**src/rtl/alu_exec_unit.sv**
```systemverilog
// alu_exec_unit: RV32 integer ALU, single-cycle ops plus a bit-serial shifter under a valid/ready handshake
module alu_exec_unit #(
  parameter int XLEN = 32
) (
  input  logic            clk,
  input  logic            rst_n,
  input  logic            in_valid,
  output logic            in_ready,
  input  logic [3:0]      op,
  input  logic [XLEN-1:0] a,
  input  logic [XLEN-1:0] b,
  output logic            out_valid,
  input  logic            out_ready,
  output logic [XLEN-1:0] result,
  output logic            zero,
  output logic            illegal
);
  typedef enum logic [1:0] {IDLE, SHIFT, DONE} state_t;
  state_t state, state_nxt;
  logic            acc, is_shift, alu_ill;
  logic [XLEN-1:0] alu_res, sh, sh_nxt;
  logic [4:0]      cnt;
  logic [1:0]      sh_op;
  assign in_ready  = rst_n & (state == IDLE | (state == DONE & out_ready));
  assign out_valid = state == DONE;
  assign acc       = in_valid & in_ready;
  assign is_shift  = op == 4'b0001 | op == 4'b0101 | op == 4'b1101;
  // shifts report a here so that a zero shift amount completes in one cycle
  always_comb begin
    alu_res = '0;
    alu_ill = 1'b0;
    case (op)
      4'b0000: alu_res = a + b;
      4'b1000: alu_res = a - b;
      4'b0010: alu_res = {{(XLEN-1){1'b0}}, $signed(a) < $signed(b)};
      4'b0011: alu_res = {{(XLEN-1){1'b0}}, a < b};
      4'b0100: alu_res = a ^ b;
      4'b0110: alu_res = a | b;
      4'b0111: alu_res = a & b;
      4'b0001, 4'b0101, 4'b1101: alu_res = a;
      default: alu_ill = 1'b1;
    endcase
  end
  // sh_op = {arith, right}
  assign sh_nxt = sh_op[0] ? {sh_op[1] & sh[XLEN-1], sh[XLEN-1:1]} : {sh[XLEN-2:0], 1'b0};
  always_comb begin
    state_nxt = state;
    if (acc)
      state_nxt = (is_shift && b[4:0] != 5'd0) ? SHIFT : DONE;
    else if (state == SHIFT)
      state_nxt = cnt == 5'd1 ? DONE : SHIFT;
    else if (state == DONE && out_ready)
      state_nxt = IDLE;
  end
  always_ff @(posedge clk) begin
    if (!rst_n) begin
      state   <= IDLE;
      result  <= '0;
      zero    <= 1'b0;
      illegal <= 1'b0;
      sh      <= '0;
      cnt     <= '0;
      sh_op   <= '0;
    end else begin
      state <= state_nxt;
      if (acc) begin
        result  <= alu_res;
        zero    <= alu_res == '0;
        illegal <= alu_ill;
        sh      <= a;
        cnt     <= b[4:0];
        sh_op   <= op[3:2];
      end else if (state == SHIFT) begin
        sh     <= sh_nxt;
        cnt    <= cnt - 5'd1;
        result <= sh_nxt;
        zero   <= sh_nxt == '0;
      end
    end
  end
endmodule

```
**config.mk**
```make
export PLATFORM = ihp-sg13g2
export DESIGN_NAME = alu_exec_unit
export DESIGN_NICKNAME = d
export VERILOG_FILES = /design/src/rtl/alu_exec_unit.sv
export SDC_FILE = /design/constraint.sdc
export NUM_CORES = 1
export LEC_CHECK = 0
export BUFFER_PORTS_ARGS = -buffer_cell sg13g2_buf_2
export CAP_MARGIN = 20
export CORE_ASPECT_RATIO = 1.4
export CORE_MARGIN = 25
export CORE_UTILIZATION = 32
export DETAILED_ROUTE_END_ITERATION = 12
export REMOVE_ABC_BUFFERS = 1
export SLEW_MARGIN = 20
export SYNTH_ARGS = -nofsm -noshare
export SYNTH_HDL_FRONTEND = slang
export SYNTH_SLANG_ARGS = --single-unit
```
**constraint.sdc**
```tcl
create_clock -name clk -period 5 [get_ports clk]
set_input_delay 0.25 -clock clk [delete_from_list [all_inputs] [get_ports clk]]
set_output_delay 0.25 -clock clk [all_outputs]
set_load 0.005 [all_outputs]
```
==> summary.md, run 1 <==
| Metric | Value |
|---|---|
| Yosys warns | `1` |
| Antenna-violating nets left | `0` |
| Row Count | `72` |
| DIE HEIGHT | `326 microns` |
| Fin nets | `1768` |
| Synth area leaders | `dfrbpq_1 (21%), o21ai_1 (11%), a21oi_1 (8.9%), nor2_1 (6.0%), buf_1 (5.8%)` |
| Top_reg_cell synth | `dfrbpq_1` |
| Most frequent cells in the layout | `o21ai_1 (207), a21oi_1 (171), nor2_1 (144), buf_1 (144), nand2_1 (131)` |
| Die width | `247 microns` |
| GRT overflow | `0` |
| Post-synth top area cell | `dfrbpq_1` |
| Vias in the first global route | `10800` |
| Final setup violation count | `0` |
| Final-report max-slew violation count | `0` |
| Routed len/inst | `31.3 microns` |
| Gr usage total | `8.52%` |
| First-pass GRT wire length | `78900 microns` |
| Status | `finished with violations` |
| Area Growth Syn to Fin | `11.8%` |
| Hold violation total from the final report | `0` |
| Total length of routed Metal4 wires | `5520 microns` |
| Max-fanout violation count | `1` |
| Clock Tree Buf Depth | `2` |
| Fin crit share | `68.8%` |
| Pwr dens | `110 mW/mm^2` |
| Most common cell after layout, fill and taps aside | `o21ai_1` |
| Crit-path max FO | `8` |
| DR vias/cell | `7.02` |
| Ratio of cells with drive above 1 in the final layout | `7.71%` |
| Crit Path Class | `in -> reg` |
| Via count | `11900` |
| Buffers on Ports | `107` |
| CTS tree | `done` |
| Diode count | `0` |
| Area of the die | `0.0805 sq mm` |
| Worst skew pair latency | `310 ps` |
| Crit path DAT | `3610 ps` |
| Largest net degree at the start of global routing | `17` |
| Setup crit start kind | `primary input` |
| Critical Path Sink Type | `register` |
| Ports | `108` |
| WL Metal3 | `20900 microns` |
| Drt first-iter violations | `1296` |
| Failing checks | `fanout limit` |
| Seq/Total Area, Yosys | `21.1%` |
| DRT Metal2 WL | `26700 microns` |
| Final setup TNS | `0 ps` |
| RSZ-0062 raised after global routing | `no` |
| Synth Area per Inst | `11.5 sq um` |
| Critical Path RT | `5170 ps` |
| Post-synthesis instance area | `0.0174 sq mm` |
| Cells after synthesis | `1514` |
| Hold_ws | `159 ps` |
| #FFs+latches synth | `75` |
| Synth cell types | `34` |
| Tap cell count | `0` |
| Least-Margin Pin Slew | `797 ps` |
| Core ar. | `0.0534 sq mm` |
| Tmin final | `3440 ps` |
| Clk slew on worst S/H paths | `30 ps` |
| Cts-stage hold buffer count | `0` |
| Max frequency | `291 MHz` |
| GP Congestion | `0.515` |
| Share of Yosys cell area claimed by the top area cell type | `21.1%` |
| Final core occ | `36.4%` |
| Post-CTS sizing | `0` |
| Post-CTS setup buffers | `0` |
| Peak VDD IR | `0.00233 V` |
| Slew headroom | `68.2%` |
| Hold Path Class | `in -> reg` |
| DR pass1 iterations | `5` |
| Residual DRC count | `0` |
| Initial core utilization | `32.6%` |
| Number of CTS-inserted buffers | `17` |
| H-Tree Depth | `4` |
| Total routed wirelength | `53200 microns` |
| Max-Cap Viols | `0` |
| CTS root buffer | `buf_8` |
| Dpl hpwl | `44500 microns` |
| Total clock sinks | `75` |
| Initial antenna violation count | `0` |
| Worst Skew | `16.6 ps` |
| Static leakage | `2.18 uW` |
cells in the mapped netlist (23+ instances only):
cell and number:
nand2_1 131, nor2b_1 32, dfrbpq_1 75, nor2_1 144
nand3_1 32, o21ai_1 207, nor3_1 52, nand2b_1 37
a21o_1 63, buf_1 139, a221oi_1 52, a22oi_1 40
mux2_1 43, a21oi_1 171, inv_1 60, and2_1 38
xnor2_1 33, nor4_1 23, xor2_1 24
layer usage:
metal	track usage [%]	share of wire [%]
Metal2	22.9	50
Metal3	11.6	39
Metal4	0.802	10
Metal5	0	0.14
sequential cells by signal, indices dropped and copies added, names as in the netlist:
signal,flops
illegal,1
zero,1
state,2
cnt,5
result,32
sh,32
sh_op,2
critical path, stage by stage:
cell and delay (ps):
buf_2 90, buf_1 160, nand2b_1 120, a221oi_1 200, o21ai_1 150, a221oi_1 640, nand2_2 240, a221oi_1 360
o21ai_1 210, mux2_1 160, a221oi_1 190, and4_1 200, nand4_1 140, or3_1 180, or4_1 220, o21ai_1 100
where the power goes:
| group | switching, uW | internal (uW) |
|---|---|---|
| registers | 23.4 | 862 |
| clock network | 222 | 483 |
| logic | 341 | 213 |
cells by family after synthesis:
group                     count (synthesis)  synth area share, %
and+or+nand+nor                         581                 29.1
xor gates and xnor gates                 57                 4.75
DFF                                      75                 21.1
AOI/OAI and AO/OA                       535                 31.3
muxes                                    43                 4.48
buffers and inverters                   222                 9.25
other                                     1               0.0417
cell type report:
| class | instances | area [sq um] |
|---|---|---|
| repair buffers | 251 | 2020 |
| clock inverters | 5 | 27.2 |
| clock buffers | 17 | 749 |
| flip-flops and latches | 75 | 3670 |
| fillers | 3613 | 34000 |
| tie cells | 75 | 544 |
| multi-input cells | 1216 | 12100 |
| inverters | 60 | 327 |
path summary, 6_finish.rpt:
check	slack (ps)	depth (start not counted)	to	startpoint
worst max-delay path	1560	16	zero$_SDFFE_PN0P_	a[1]
worst min-delay path	160	3	sh[7]$_SDFFE_PN0P_	a[7]
worst max register to register	1960	15	zero$_SDFFE_PN0P_	state[1]$_SDFFE_PN0P_
worst min register to register	310	2	sh_op[1]$_SDFFE_PN0P_	sh_op[1]$_SDFFE_PN0P_
through the flow:
| stage | total power, uW | setup slack [ps] | std cells | instance area [sq um] |
|---|---|---|---|---|
| after global routing | 2240 | 1400 | 1699 | 19500 |
| after CTS | 2150 | 1680 | 1699 | 19500 |
| after floorplan | 1230 | 1460 | 1426 | 16700 |
| final | 2150 | 1560 | 1699 | 19500 |
| after global placement | 1430 | 1360 | 1677 | 18700 |
| after detailed placement | 1440 | 1330 | 1677 | 18700 |
Power figures use the tool's default switching activity.
==> run 2: changes to the inputs <==
clock period = 3.3 ns   (was 5 ns; I/O delays follow)
==> run 2 against run 1 <==
Hold slack got worse by 83 ps. The run still ends with fanout limit unresolved. Critical path type unchanged. Cell area is 0.64% higher. Highest routed layer unchanged. Clock-buffer cell count did not move.
==> summary.md, run 2 (synthesized netlist as in run 1, its figures left out) <==
| Metric | Value |
|---|---|
| Failing checks | `fanout limit` |
| Status | `finished with violations` |
| H-Tree Depth | `4` |
| Hold depth | `3` |
| Worst reg2reg path depth | `14` |
| Worst skew pair latency | `310 ps` |
| Pwr Total | `3260 uW` |
| Routed len/inst | `31.1 microns` |
| Initial antenna violation count | `0` |
| Clock power share | `32.9%` |
| Stages on worst setup path | `15` |
| Slowest-stage cell, CP | `a221oi_1` |
| Worst Skew | `9.07 ps` |
| Area Growth Syn to Fin | `12.5%` |
| Post-Place Setup Slack | `15.1 ps` |
| DIE HEIGHT | `326 microns` |
| Sw Ratio | `27.3%` |
| Hold violation total from the final report | `0` |
| GRT Metal2 Usage | `22.4%` |
| Antenna-violating nets left | `0` |
| Via count | `11800` |
| Least-Margin Pin Slew | `566 ps` |
| Worst hold start | `a[22]` |
| Residual DRC count | `0` |
| Internal power | `2360 uW` |
| Diode count | `0` |
| Metal3 Usage GRT | `12.4%` |
| Crit Path Class | `in -> reg` |
| Drt first-iter violations | `1098` |
| CTS root buffer | `buf_8` |
| Ports | `108` |
| DR pass1 iterations | `5` |
| Setup WS post-layout | `250 ps` |
| Final setup TNS | `0 ps` |
| Final setup violation count | `0` |
| Core ar. | `0.0534 sq mm` |
| Largest registers | `result (32), sh (32), cnt (5)` |
| Initial core utilization | `32.6%` |
| Hold Path Class | `in -> reg` |
| Critical Path RT | `3470 ps` |
| Pwr dens | `166 mW/mm^2` |
| Comb pwr share | `25.9%` |
| Fin nets | `1785` |
| Crit path max-delay family | `compound AO/OA/AOI/OAI gates` |
| DR vias/cell | `6.88` |
| Most common cell after layout, fill and taps aside | `o21ai_1` |
| Final-report max-slew violation count | `0` |
| Vias in the first global route | `11200` |
| Critical Path Sink Type | `register` |
| Die width | `247 microns` |
| Post-CTS setup buffers | `0` |
| Clock Tree Buf Depth | `2` |
| Ratio of cells with drive above 1 in the final layout | `7.69%` |
| Worst reg2reg startpoint | `state[1]$_SDFFE_PN0P_` |
| Critical path buffers and inverters | `1` |
| Peak VDD IR | `0.00511 V` |
| Fin crit share | `92.4%` |
| Gr busiest metal | `Metal2` |
| Crit path DAT | `3220 ps` |
| CTS tree | `done` |
| Row Count | `72` |
| Slew headroom | `77.4%` |
| Post-CTS sizing | `0` |
| Total routed wirelength | `53400 microns` |
| WHS Endpoint | `sh[22]$_SDFFE_PN0P_` |
| GP Congestion | `0.528` |
| Number of CTS-inserted buffers | `17` |
| Area of the die | `0.0805 sq mm` |
| NetSw | `891 uW` |
| CP max stage delay | `510 ps` |
| Static leakage | `2.17 uW` |
| Largest net degree at the start of global routing | `17` |
| Total clock sinks | `75` |
| Design Area, Final | `0.0196 sq mm` |
| RSZ-0062 raised after global routing | `no` |
| Metal4 layer usage reported by global route | `1.11%` |
| Clk slew on worst S/H paths | `30 ps` |
| Most frequent cells in the layout | `o21ai_1 (207), a21oi_1 (171), buf_1 (160)` |
| Worst path most repeated cell | `a221oi_1` |
| Dpl hpwl | `44200 microns` |
| Cts-stage hold buffer count | `0` |
| GRT overflow | `0` |
| Setup crit start kind | `primary input` |
| Crit-path max FO | `7` |
| Tmin final | `3050 ps` |
| DP Area | `0.0188 sq mm` |
| Tap cell count | `0` |
| Reg2Reg Setup Slack | `760 ps` |
| Buffers on Ports | `107` |
| First-pass GRT wire length | `80300 microns` |
| Gr usage total | `8.69%` |
| R2r endpoint | `zero$_SDFFE_PN0P_` |
| Max-Cap Viols | `0` |
| Max frequency | `328 MHz` |
| Part of the power in registers | `41.2%` |
| Max-fanout violation count | `1` |
| CP Cell Sequence | `buf_2, nand2b_1, a221oi_1, o21ai_1, a221oi_1, nand2_2, a221oi_1, o21ai_1, mux2_1, a221oi_1, and4_1, nand4_1, or3_1, or4_1, o21ai_1` |
run 2: changes by cell type in the layout (fill, tap and decap cells not counted):
cell | previous run | this run
buf_2 | 107 | 108
buf_1 | 144 | 160
run 2: final cells by class:
class | count | area [sq um]
Sequential cell | 75 | 3670
Inverter | 60 | 327
Timing Repair Buffer | 268 | 2140
Multi-Input combinational cell | 1216 | 12100
Clock buffer | 17 | 749
Clock inverter | 5 | 27.2
Fill cell | 3679 | 33900
Tie cell | 75 | 544
run 2: worst max path at each step:
stage	start	endpoint	slack (ps)
after floorplan	rst_n	zero$_SDFFE_PN0P_	-150
after global placement	a[6]	zero$_SDFFE_PN0P_	70
after detailed placement	b[1]	zero$_SDFFE_PN0P_	20
after CTS	b[1]	zero$_SDFFE_PN0P_	330
after global routing	b[1]	zero$_SDFFE_PN0P_	30
final	b[1]	zero$_SDFFE_PN0P_	250
run 2: through the flow:
step / hold slack [ps] / utilization, % / cells
6_report: 75.4 / 36.6 / 1716
2_1_floorplan: 249 / - / 1426
3_5_place_dp: 298 / 35.2 / 1694
3_3_place_gp: 293 / 35.2 / 1694
4_1_cts: 49.0 / 36.6 / 1716
5_1_grt: 50.1 / 36.6 / 1716
run 2: worst reg2reg max path: stages (launching register included):
cell and delay [ps]:
dfrbpq_1 210, nor2b_1 90, nor3_1 110, nand2_1 150
a221oi_1 110, nor2b_1 170, nand3_1 150, nor4_1 200
and4_1 210, nand4_1 180, nor4_1 180, nand4_1 170
or3_1 170, or4_1 200, o21ai_1 100
run 2: power by group through the flow:
stage / registers [uW] / logic, uW / clock network (uW)
floorplan: 1340 / 515 / 0
global placement: 1350 / 820 / 0
detailed placement: 1350 / 827 / 0
CTS: 1340 / 832 / 1090
global route: 1350 / 932 / 1130
finish: 1340 / 844 / 1070
run 2: metal layers:
metal	share of wire (%)	routed length, microns
Metal2	49	26200
Metal3	40	21300
Metal4	11	5780
Metal5	0.077	41
==> run 3: changes to the inputs <==
CORE_UTILIZATION = 60   (was 32)
PLACE_DENSITY = 0.81   (was not set)
==> run 3 against run 2 <==
The run still ends with fanout limit unresolved. Sequential share of layout area about the same. Register-to-register slack worse by 120 ps. Clock-buffer cell count unchanged. Via count up 2.3%. Sequential power about the same. Critical path type unchanged. Largest cell class unchanged. Largest power group unchanged. Highest routed layer unchanged.
==> summary.md, run 3 (synthesized netlist as in run 1, its figures left out) <==
| Metric | Value |
|---|---|
| Area of the die | `0.0488 sq mm` |
| GRT overflow | `0` |
| Post-CTS sizing | `0` |
| Design Area, Final | `0.0195 sq mm` |
| Slew headroom | `81.4%` |
| Peak VDD IR | `0.00657 V` |
| Max frequency | `344 MHz` |
| Diode count | `0` |
| Drt first-iter violations | `1249` |
| Hold Path Class | `in -> reg` |
| CTS tree | `done` |
| Worst reg2reg path depth | `14` |
| Crit-path max FO | `7` |
| Critical Path Sink Type | `register` |
| Tmin final | `2910 ps` |
| Number of CTS-inserted buffers | `17` |
| Largest net degree at the start of global routing | `17` |
| Beginning of the critical path | `a[7]` |
| Pwr dens | `166 mW/mm^2` |
| Tap cell count | `0` |
| Dpl hpwl | `39500 microns` |
| Crit Path Class | `in -> reg` |
| Least-Margin Pin Slew | `466 ps` |
| Max-fanout violation count | `1` |
| H-Tree Depth | `4` |
| Antenna-violating nets left | `0` |
| DR vias/cell | `7.07` |
| Critical Path RT | `3460 ps` |
| GP Congestion | `0.537` |
| Fin crit share | `88.2%` |
| Ports | `108` |
| Ratio of cells with drive above 1 in the final layout | `8.02%` |
| Cts-stage hold buffer count | `0` |
| Core ar. | `0.0281 sq mm` |
| Hold violation total from the final report | `0` |
| Vias in the first global route | `11000` |
| DR pass1 iterations | `5` |
| R2r endpoint | `zero$_SDFFE_PN0P_` |
| Most frequent cells in the layout | `o21ai_1 (207), a21oi_1 (171), buf_1 (147)` |
| Crit path capture | `zero$_SDFFE_PN0P_` |
| Buffers on Ports | `107` |
| Fin nets | `1777` |
| Via count | `12100` |
| Area Growth Syn to Fin | `12.2%` |
| Reg2Reg Setup Slack | `640 ps` |
| Residual DRC count | `0` |
| Worst reg2reg startpoint | `state[1]$_SDFFE_PN0P_` |
| RSZ-0062 raised after global routing | `no` |
| Die width | `194 microns` |
| Total clock sinks | `75` |
| Final-report max-slew violation count | `0` |
| Row Count | `52` |
| Hold_ws | `98.8 ps` |
| Largest registers | `result (32), sh (32), cnt (5)` |
| Most common cell after layout, fill and taps aside | `o21ai_1` |
| Total routed wirelength | `48600 microns` |
| Worst skew pair latency | `300 ps` |
| CTS root buffer | `buf_8` |
| Crit path DAT | `3070 ps` |
| Gr usage total | `13.2%` |
| Failing checks | `fanout limit` |
| Clk slew on worst S/H paths | `30 ps` |
| Initial antenna violation count | `0` |
| DP Area | `0.0188 sq mm` |
| DIE HEIGHT | `252 microns` |
| Routed len/inst | `28.5 microns` |
| Initial core utilization | `61.9%` |
| Final setup violation count | `0` |
| Post-CTS setup buffers | `0` |
| Static leakage | `0.625 uW` |
| Filler cells | `1507` |
| Clock Tree Buf Depth | `2` |
| Worst Skew | `8.69 ps` |
| Setup crit start kind | `primary input` |
| First-pass GRT wire length | `74300 microns` |
| Max-Cap Viols | `0` |
| Status | `finished with violations` |
==> run 3: cell count changes in the layout (fill, tap and decap cells not counted), sizes merged <==
cell | before | now
buf | 285 | 277
==> run 3: area by class of cell <==
| class | instances | area [sq um] | share of cell area, % |
|---|---|---|---|
| clock inverters | 5 | 27.2 | 0.139 |
| multi-input cells | 1216 | 12100 | 62.0 |
| clock buffers | 17 | 749 | 3.84 |
| repair buffers | 260 | 2090 | 10.7 |
| inverters | 60 | 327 | 1.67 |
| tie cells | 75 | 544 | 2.79 |
| flip-flops and latches | 75 | 3670 | 18.8 |
==> run 3: critical path, cell delays in order <==
cell and delay, ps:
buf_2 100, buf_1 140, nor2_1 90, nor4_1 420, nand2_1 170, a221oi_1 370, a221oi_1 240, o21ai_1 310
a22oi_1 150, nor4_1 250, mux2_1 210, a221oi_1 170, nand4_1 190, o21ai_1 110
==> run 3: worst min-delay path by stage <==
stage | slack [ps] | cells after the start | from | endpoint
after floorplan | 250 | 2 | rst_n | cnt[0]$_SDFFE_PN0P_
after global placement | 290 | 2 | sh_op[1]$_SDFFE_PN0P_ | sh_op[1]$_SDFFE_PN0P_
after detailed placement | 300 | 2 | sh_op[1]$_SDFFE_PN0P_ | sh_op[1]$_SDFFE_PN0P_
after CTS | 80 | 2 | rst_n | result[11]$_SDFFE_PN0P_
after global routing | 90 | 2 | rst_n | result[11]$_SDFFE_PN0P_
final | 100 | 2 | rst_n | result[11]$_SDFFE_PN0P_
==> run 3: per-layer routing <==
metal   track usage [%]  vias to the layer above  routed length, microns
Metal5                0                        -                     217
Metal4             1.48                       31                    5980
Metal3             19.3                      925                   20300
Metal2             33.7                     5416                   22100
Metal1                -                     5704                       -
==> run 3: per-stage QoR <==
step,setup WS [ps],TNS [ps],cells,total power [uW],utilization (%)
3_3_place_gp,299,0,1686,2150,66.7
2_1_floorplan,-152,-152,1426,1860,-
5_1_grt,252,0,1708,3380,69.5
3_5_place_dp,206,0,1686,2160,66.7
4_1_cts,506,0,1708,3230,69.5
6_report,389,0,1708,3250,69.5
==> run 3: power breakdown <==
part / switching (uW) / internal (uW) / total [uW]
Sequential: 35.0 / 1310 / 1340
Clock: 340 / 729 / 1070
Combinational: 515 / 325 / 840
Total: 890 / 2360 / 3250
